## src/rtl/stopwatch_pkg.sv

```systemverilog
// Shared types and digit moduli for the M:SS.t stopwatch controller.
package stopwatch_pkg;

    typedef enum logic [2:0] {
        IDLE     = 3'd0,
        RUN      = 3'd1,
        STOP     = 3'd2,
        LAP_RUN  = 3'd3,
        LAP_STOP = 3'd4
    } sw_state_t;

    localparam int MOD_TENTHS = 10;
    localparam int MOD_SEC_LO = 10;
    localparam int MOD_SEC_HI = 6;
    localparam int MOD_MIN    = 10;

    typedef struct packed {
        logic [3:0] min;
        logic [2:0] sec_hi;
        logic [3:0] sec_lo;
        logic [3:0] tenths;
    } sw_time_t;

endpackage

```

## src/rtl/digit_cnt.sv

```systemverilog
// Single modulo-MOD digit counter. carry is combinational so the next
// digit in the cascade advances on the same edge as this one wraps.
module digit_cnt #(
    parameter int WIDTH = 4,
    parameter int MOD   = 10
) (
    input  logic             clk,
    input  logic             clr,
    input  logic             en,
    input  logic             zero,
    output logic [WIDTH-1:0] out,
    output logic             carry
);

    localparam logic [WIDTH-1:0] LAST = WIDTH'(MOD - 1);

    // Digit register: clear on reset or zero, otherwise advance modulo MOD
    always_ff @(posedge clk) begin
        if (clr || zero) begin
            out <= '0;
        end else if (en) begin
            out <= (out == LAST) ? '0 : out + WIDTH'(1);
        end
    end

    assign carry = en && (out == LAST);

endmodule

```

## src/rtl/stopwatch_ctrl.sv

```systemverilog
// M:SS.t stopwatch: prescaler, start/stop/lap/zero FSM, four-digit cascade,
// lap snapshot and sticky overflow.
// Optional build macro STOPWATCH_OVF_HALT_EN: when defined the count
// saturates at 9:59.9 and the FSM stops instead of wrapping to 0:00.0.
//
// state    | meaning
// IDLE     | zeroed, waiting for start
// RUN      | counting, display live
// STOP     | paused, display live
// LAP_RUN  | counting, display frozen on snapshot
// LAP_STOP | paused, display frozen on snapshot
module stopwatch_ctrl
    import stopwatch_pkg::*;
#(
    parameter int PRESCALE = 10,
    parameter int PRE_W    = 4
) (
    input  logic       clk,
    input  logic       clr,
    input  logic       btn_ss,
    input  logic       btn_lap,
    input  logic       btn_zero,
    output logic [3:0] disp_tenths,
    output logic [3:0] disp_sec_lo,
    output logic [2:0] disp_sec_hi,
    output logic [3:0] disp_min,
    output logic       running,
    output logic       lap_hold,
    output logic       ovf
);

`ifdef STOPWATCH_OVF_HALT_EN
    localparam bit HALT_EN = 1'b1;
`else
    localparam bit HALT_EN = 1'b0;
`endif

    localparam logic [PRE_W-1:0] PRE_LAST = PRE_W'(PRESCALE - 1);

    sw_state_t         state;
    sw_state_t         state_next;
    logic [PRE_W-1:0]  pre_cnt;
    logic              tick;
    logic              at_max;
    logic              wrap_hit;
    logic              halt_hit;
    logic              ss_ok;
    logic              enter_idle;
    logic              lap_capture;

    logic [3:0] tenths_q;
    logic [3:0] sec_lo_q;
    logic [2:0] sec_hi_q;
    logic [3:0] min_q;
    logic       en_tenths;
    logic       c_tenths;
    logic       c_sec_lo;
    logic       c_sec_hi;
    logic       c_min;

    sw_time_t live;
    sw_time_t snap;
    sw_time_t shown;

    assign running  = (state == RUN) || (state == LAP_RUN);
    assign lap_hold = (state == LAP_RUN) || (state == LAP_STOP);
    assign tick     = running && (pre_cnt == PRE_LAST);

    assign at_max = (tenths_q == 4'(MOD_TENTHS - 1)) && (sec_lo_q == 4'(MOD_SEC_LO - 1))
                 && (sec_hi_q == 3'(MOD_SEC_HI - 1)) && (min_q == 4'(MOD_MIN - 1));

    // With halt enabled the cascade is held at 9:59.9, so the min carry never
    // fires and the overflow condition must come from the terminal compare.
    assign wrap_hit = HALT_EN ? (tick && at_max) : c_min;
    assign halt_hit = HALT_EN && wrap_hit;
    assign ss_ok    = btn_ss && !(HALT_EN && ovf);
    assign en_tenths = tick && !(HALT_EN && at_max);

    assign enter_idle  = (state_next == IDLE) && (state != IDLE);
    assign lap_capture = (state == RUN) && (state_next == LAP_RUN);

    // State register
    always_ff @(posedge clk) begin
        if (clr) begin
            state <= IDLE;
        end else begin
            state <= state_next;
        end
    end

    // Next-state logic with ss > lap > zero priority; forced stop on halt
    always_comb begin
        state_next = state;
        case (state)
            IDLE: begin
                if (btn_ss) state_next = RUN;
            end
            RUN: begin
                if (halt_hit)     state_next = STOP;
                else if (btn_ss)  state_next = STOP;
                else if (btn_lap) state_next = LAP_RUN;
            end
            LAP_RUN: begin
                if (halt_hit)     state_next = LAP_STOP;
                else if (btn_ss)  state_next = LAP_STOP;
                else if (btn_lap) state_next = RUN;
            end
            STOP: begin
                if (ss_ok)         state_next = RUN;
                else if (btn_zero) state_next = IDLE;
            end
            LAP_STOP: begin
                if (ss_ok)         state_next = LAP_RUN;
                else if (btn_lap)  state_next = STOP;
                else if (btn_zero) state_next = IDLE;
            end
            default: state_next = IDLE;
        endcase
    end

    // Prescaler: counts only while running so a pause keeps the partial count
    always_ff @(posedge clk) begin
        if (clr || enter_idle) begin
            pre_cnt <= '0;
        end else if (running) begin
            pre_cnt <= (pre_cnt == PRE_LAST) ? '0 : pre_cnt + PRE_W'(1);
        end
    end

    digit_cnt #(.WIDTH(4), .MOD(MOD_TENTHS)) u_tenths (
        .clk(clk), .clr(clr), .en(en_tenths), .zero(enter_idle),
        .out(tenths_q), .carry(c_tenths)
    );

    digit_cnt #(.WIDTH(4), .MOD(MOD_SEC_LO)) u_sec_lo (
        .clk(clk), .clr(clr), .en(c_tenths), .zero(enter_idle),
        .out(sec_lo_q), .carry(c_sec_lo)
    );

    digit_cnt #(.WIDTH(3), .MOD(MOD_SEC_HI)) u_sec_hi (
        .clk(clk), .clr(clr), .en(c_sec_lo), .zero(enter_idle),
        .out(sec_hi_q), .carry(c_sec_hi)
    );

    digit_cnt #(.WIDTH(4), .MOD(MOD_MIN)) u_min (
        .clk(clk), .clr(clr), .en(c_sec_hi), .zero(enter_idle),
        .out(min_q), .carry(c_min)
    );

    assign live = '{min: min_q, sec_hi: sec_hi_q, sec_lo: sec_lo_q, tenths: tenths_q};

    // Lap snapshot takes the pre-increment live value on RUN->LAP_RUN
    always_ff @(posedge clk) begin
        if (clr || enter_idle) begin
            snap <= '0;
        end else if (lap_capture) begin
            snap <= live;
        end
    end

    // Sticky overflow, cleared only by reset or returning to IDLE
    always_ff @(posedge clk) begin
        if (clr || enter_idle) begin
            ovf <= 1'b0;
        end else if (wrap_hit) begin
            ovf <= 1'b1;
        end
    end

    assign shown       = lap_hold ? snap : live;
    assign disp_tenths = shown.tenths;
    assign disp_sec_lo = shown.sec_lo;
    assign disp_sec_hi = shown.sec_hi;
    assign disp_min    = shown.min;

endmodule

```

## config.mk

```make
export PLATFORM = ihp-sg13g2
export DESIGN_NAME = stopwatch_ctrl
export DESIGN_NICKNAME = d
export VERILOG_FILES = /design/src/rtl/stopwatch_pkg.sv /design/src/rtl/digit_cnt.sv /design/src/rtl/stopwatch_ctrl.sv
export SDC_FILE = /design/constraint.sdc
export NUM_CORES = 1
export LEC_CHECK = 0
export BUFFER_PORTS_ARGS = -buffer_cell sg13g2_buf_4
export CAP_MARGIN = 20
export CORE_AREA = 24 24 99 176
export CTS_CLUSTER_SIZE = 5
export DETAILED_ROUTE_END_ITERATION = 8
export DIE_AREA = 0 0 123 200
export PLACE_DENSITY = 0.57
export RECOVER_POWER = 25
export SYNTH_ARGS = -nofsm -noshare
export SYNTH_HDL_FRONTEND = slang
export SYNTH_SLANG_ARGS = --single-unit
```

## constraint.sdc

```tcl
create_clock -name clk -period 1.2 [get_ports clk]
set_input_delay 0.06 -clock clk [delete_from_list [all_inputs] [get_ports clk]]
set_output_delay 0.06 -clock clk [all_outputs]
set_load 0.05 [all_outputs]
```

==> impl_metrics.csv <==
group,metric,value,unit
status,outcome,"finished clean",
clock_tree,cts_root_buf,"buf_8",
placement,numPortBuffers,22,
routing,viasPerCell,5.410,
synthesis,synth_area,3783,µm²
routing,routed_wl,7122,µm
critical_path,rr_endpoint,"u_min.out[3]",
sta,setup_viol,0,
global_route,grt_max_degree,9,
pwr,power_density,555.4,nW/µm²
placement,dp_cells,324,
layout,layout.cells.most_common_list,"47 x nand2_1, 38 x tiehi, 35 x dfrbpq_1",
layout,fin_nets,349,
routing,routed-wl-metal3,2727,µm
synthesis,seq_area_frac_synth,0.4921,
routing,drtIter0Drc,69,
global_route,grt_pass1_wl,11510,µm
synthesis,synth_seq_cells,38,
placement,place.gp.congestion,0.4941,
critical_path,cp-start-kind,"register",
routing,postRouteAntennaNets,0,
synthesis,yosysWarnings,1,
layout,syn_to_final_growth,30.17,%
critical_path,crit_slowest_cell,"dfrbpq_2",
layout,final_common_cell,"nand2_1",
clock_tree,cts.path.max_buffers,2,
clock_tree,clock_latency,0.17,ns
sta,tightest_slew,0.2187,ns
worst_hold_path,hold_start,"clr",
global_route,grt_pass1_vias,1812,
critical_path,slowest_delay,0.19,ns
placement,dp_slack,-0.0005231,ns
critical_path,reg2reg_slack,0.06,ns
clock_tree,cts_tree,"done",
routing,drt-metal2-wl,4274,µm
worst_hold_path,hold_path.class,"input port to register",
run,maxCapViolCount,0,
floorplanning,core-area,11040,µm²
sta,slew_viol_final,0,
clock_tree,htreeDepth,3,
sta,fin_crit_sh,0.9892,
pwr,power_leakage,400.2,nW
floorplanning,start_util,0.3427,
floorplanning,ioPinCount,23,
critical_path,critical_path_class,"register to output port",
critical_path,cp-endpoint,"disp_sec_lo[0]",
critical_path,cp.required,1.14,ns
clock_tree,cts_made_buffers,9,
sta,fmax,842.5,MHz
global_route,antenna_found_initial,0,
critical_path,critPathArrivalTime,1.13,ns
global_route,overflow,0,
synthesis,yosysUniqueCellTypes,28,
sta,finalWorstSetupSlack,0.01299,ns
placement,hpwl,5462,µm
layout,diodes,0,
critical_path,path_cells,"buf_8 > nand2b_1 > o21ai_1 > buf_8 > buf_8 > mux2_1 > buf_8",
sta,final.min_clock_period,1.187,ns
routing,first_pass_iters,5,
layout,drive_above_1_share,0.1628,
floorplanning,die-area,24600,µm²
routing,routed-wl-metal4,112,µm
floorplanning,die_h,200,µm
clock_tree,clkTransAtPathRegs,0.03,ns
pwr,max-vdd-ir-drop,5883,µV
sta,slew-limit-headroom,0.9128,
critical_path,startpoint,"state[2]",
critical_path,r2r_start,"u_tenths.out[3]",
sta,rsz0062_at_grt,"true",
floorplanning,nWellTaps,0,
synthesis,syn_area_per_cell,15.38,µm²
clock_tree,postCtsHoldBufs,0,
sta,fin_worst_skew,0.003628,ns
critical_path,crit_fanout,8,
critical_path,crit_path_end_kind,"output port",
floorplanning,placementRows,39,
floorplanning,die_x,123,µm
critical_path,path_common_cell,"buf_8",
critical_path,reg2reg_depth,6,
routing,vias,1861,
routing,route.detailed.drc,0,
synthesis,synth_cells,246,
clock_tree,cts_sinks,38,
layout,stdcell_count,344,
routing,routedWlPerCell,20.70,µm
sta,drv_fanout,0,
global_route,grt_use_total,0.04285,
sta,final_hold_viol_count,0,
synthesis,synth-main-ff-cell,"dfrbpq_1",
==> kinds of logic (layout without fill, tap and decap cells) <==
kind of cell           count (synthesis)  after routing  share of synthesized area
AND/OR/NAND/NOR                      112            112                     0.2556
AO/OA/AOI/OAI                         56             56                     0.1391
flip-flops                            38             38                     0.4921
buffers and inverters                 25             86                    0.04988
multiplexers                           8              8                    0.03837
XOR/XNOR                               6              6                    0.02302
other                                  1             38                   0.001918
==> per-stage QoR <==
stage	TNS (ns)	utilization	hold slack, ns	total power, mW	instance area (µm²)
finish	0	0.4461	0.02157	2.735	4924
global route	-1.193	0.4461	0.01118	2.831	4924
CTS	-0.1732	0.4382	0.008693	2.770	4837
detailed placement	-0.0005231	0.4108	0.2045	1.853	4534
global placement	0	0.4108	0.2054	1.852	4534
floorplan	0	-	0.1127	1.809	4062
==> cell usage after synthesis, drive strengths merged, types with 5 or more instances <==
cell type / instances / share of area
dfrbpq: 38 / 0.49
o21ai: 20 / 0.048
mux2: 8 / 0.038
nand2: 49 / 0.094
buf: 14 / 0.034
a21oi: 34 / 0.084
inv: 11 / 0.016
nand3: 6 / 0.014
nand3b: 5 / 0.017
nor2: 18 / 0.035
nor3: 6 / 0.016
nand4: 8 / 0.023
nor2b: 8 / 0.019
==> power breakdown <==
part | internal (mW) | switching (mW)
combinational | 0.0417 | 0.0696
clock | 0.554 | 0.337
sequential | 1.73 | 0.00438
==> worst min path at each step <==
stage,to,cells past startpoint,slack [ns]
4_1_cts,state[1],2,0.009
2_1_floorplan,state[0],1,0.11
3_3_place_gp,state[1],2,0.21
6_report,state[1],2,0.02
5_1_grt,state[1],2,0.01
3_5_place_dp,state[1],2,0.20
==> layer usage <==
layer / global-route usage / share of wire / vias up
Metal1: - / - / 1022
Metal2: 0.1243 / 0.60 / 803
Metal3: 0.05634 / 0.38 / 32
Metal4: 0 / 0.016 / 4
Metal5: 0 / 0.00098 / -
==> cell type report <==
type	instances	area (µm²)
flip-flops and latches	38	1867
fillers	720	6115
multi-input cells	182	1742
inverters	11	59.88
clock buffers	9	212.3
repair buffers	64	756.6
tie cells	38	275.8
clock inverters	2	10.89
==> critical path: cells and delay by family (launching register included) <==
family,cells,cell delay (ns)
buf+inv,4,0.38
flops,1,0.19
mux,1,0.17
compound gates,1,0.14
simple gates,1,0.07
==> flip-flops by register name (all words and copies together) (netlist names) <==
signal / count
u_sec_lo.out: 4
u_tenths.out: 4
u_min.out: 4
state: 3
pre_cnt: 4
snap: 15
u_sec_hi.out: 3
ovf: 1
==> what timing repair did <==
action | 4_1_cts | 5_1_grt
resized for setup | 12 | 15
pin swaps | 1 | 5
endpoints found under the setup margin | 19 | 26
setup buffers | 2 | 7
Power figures use the tool's default switching activity.
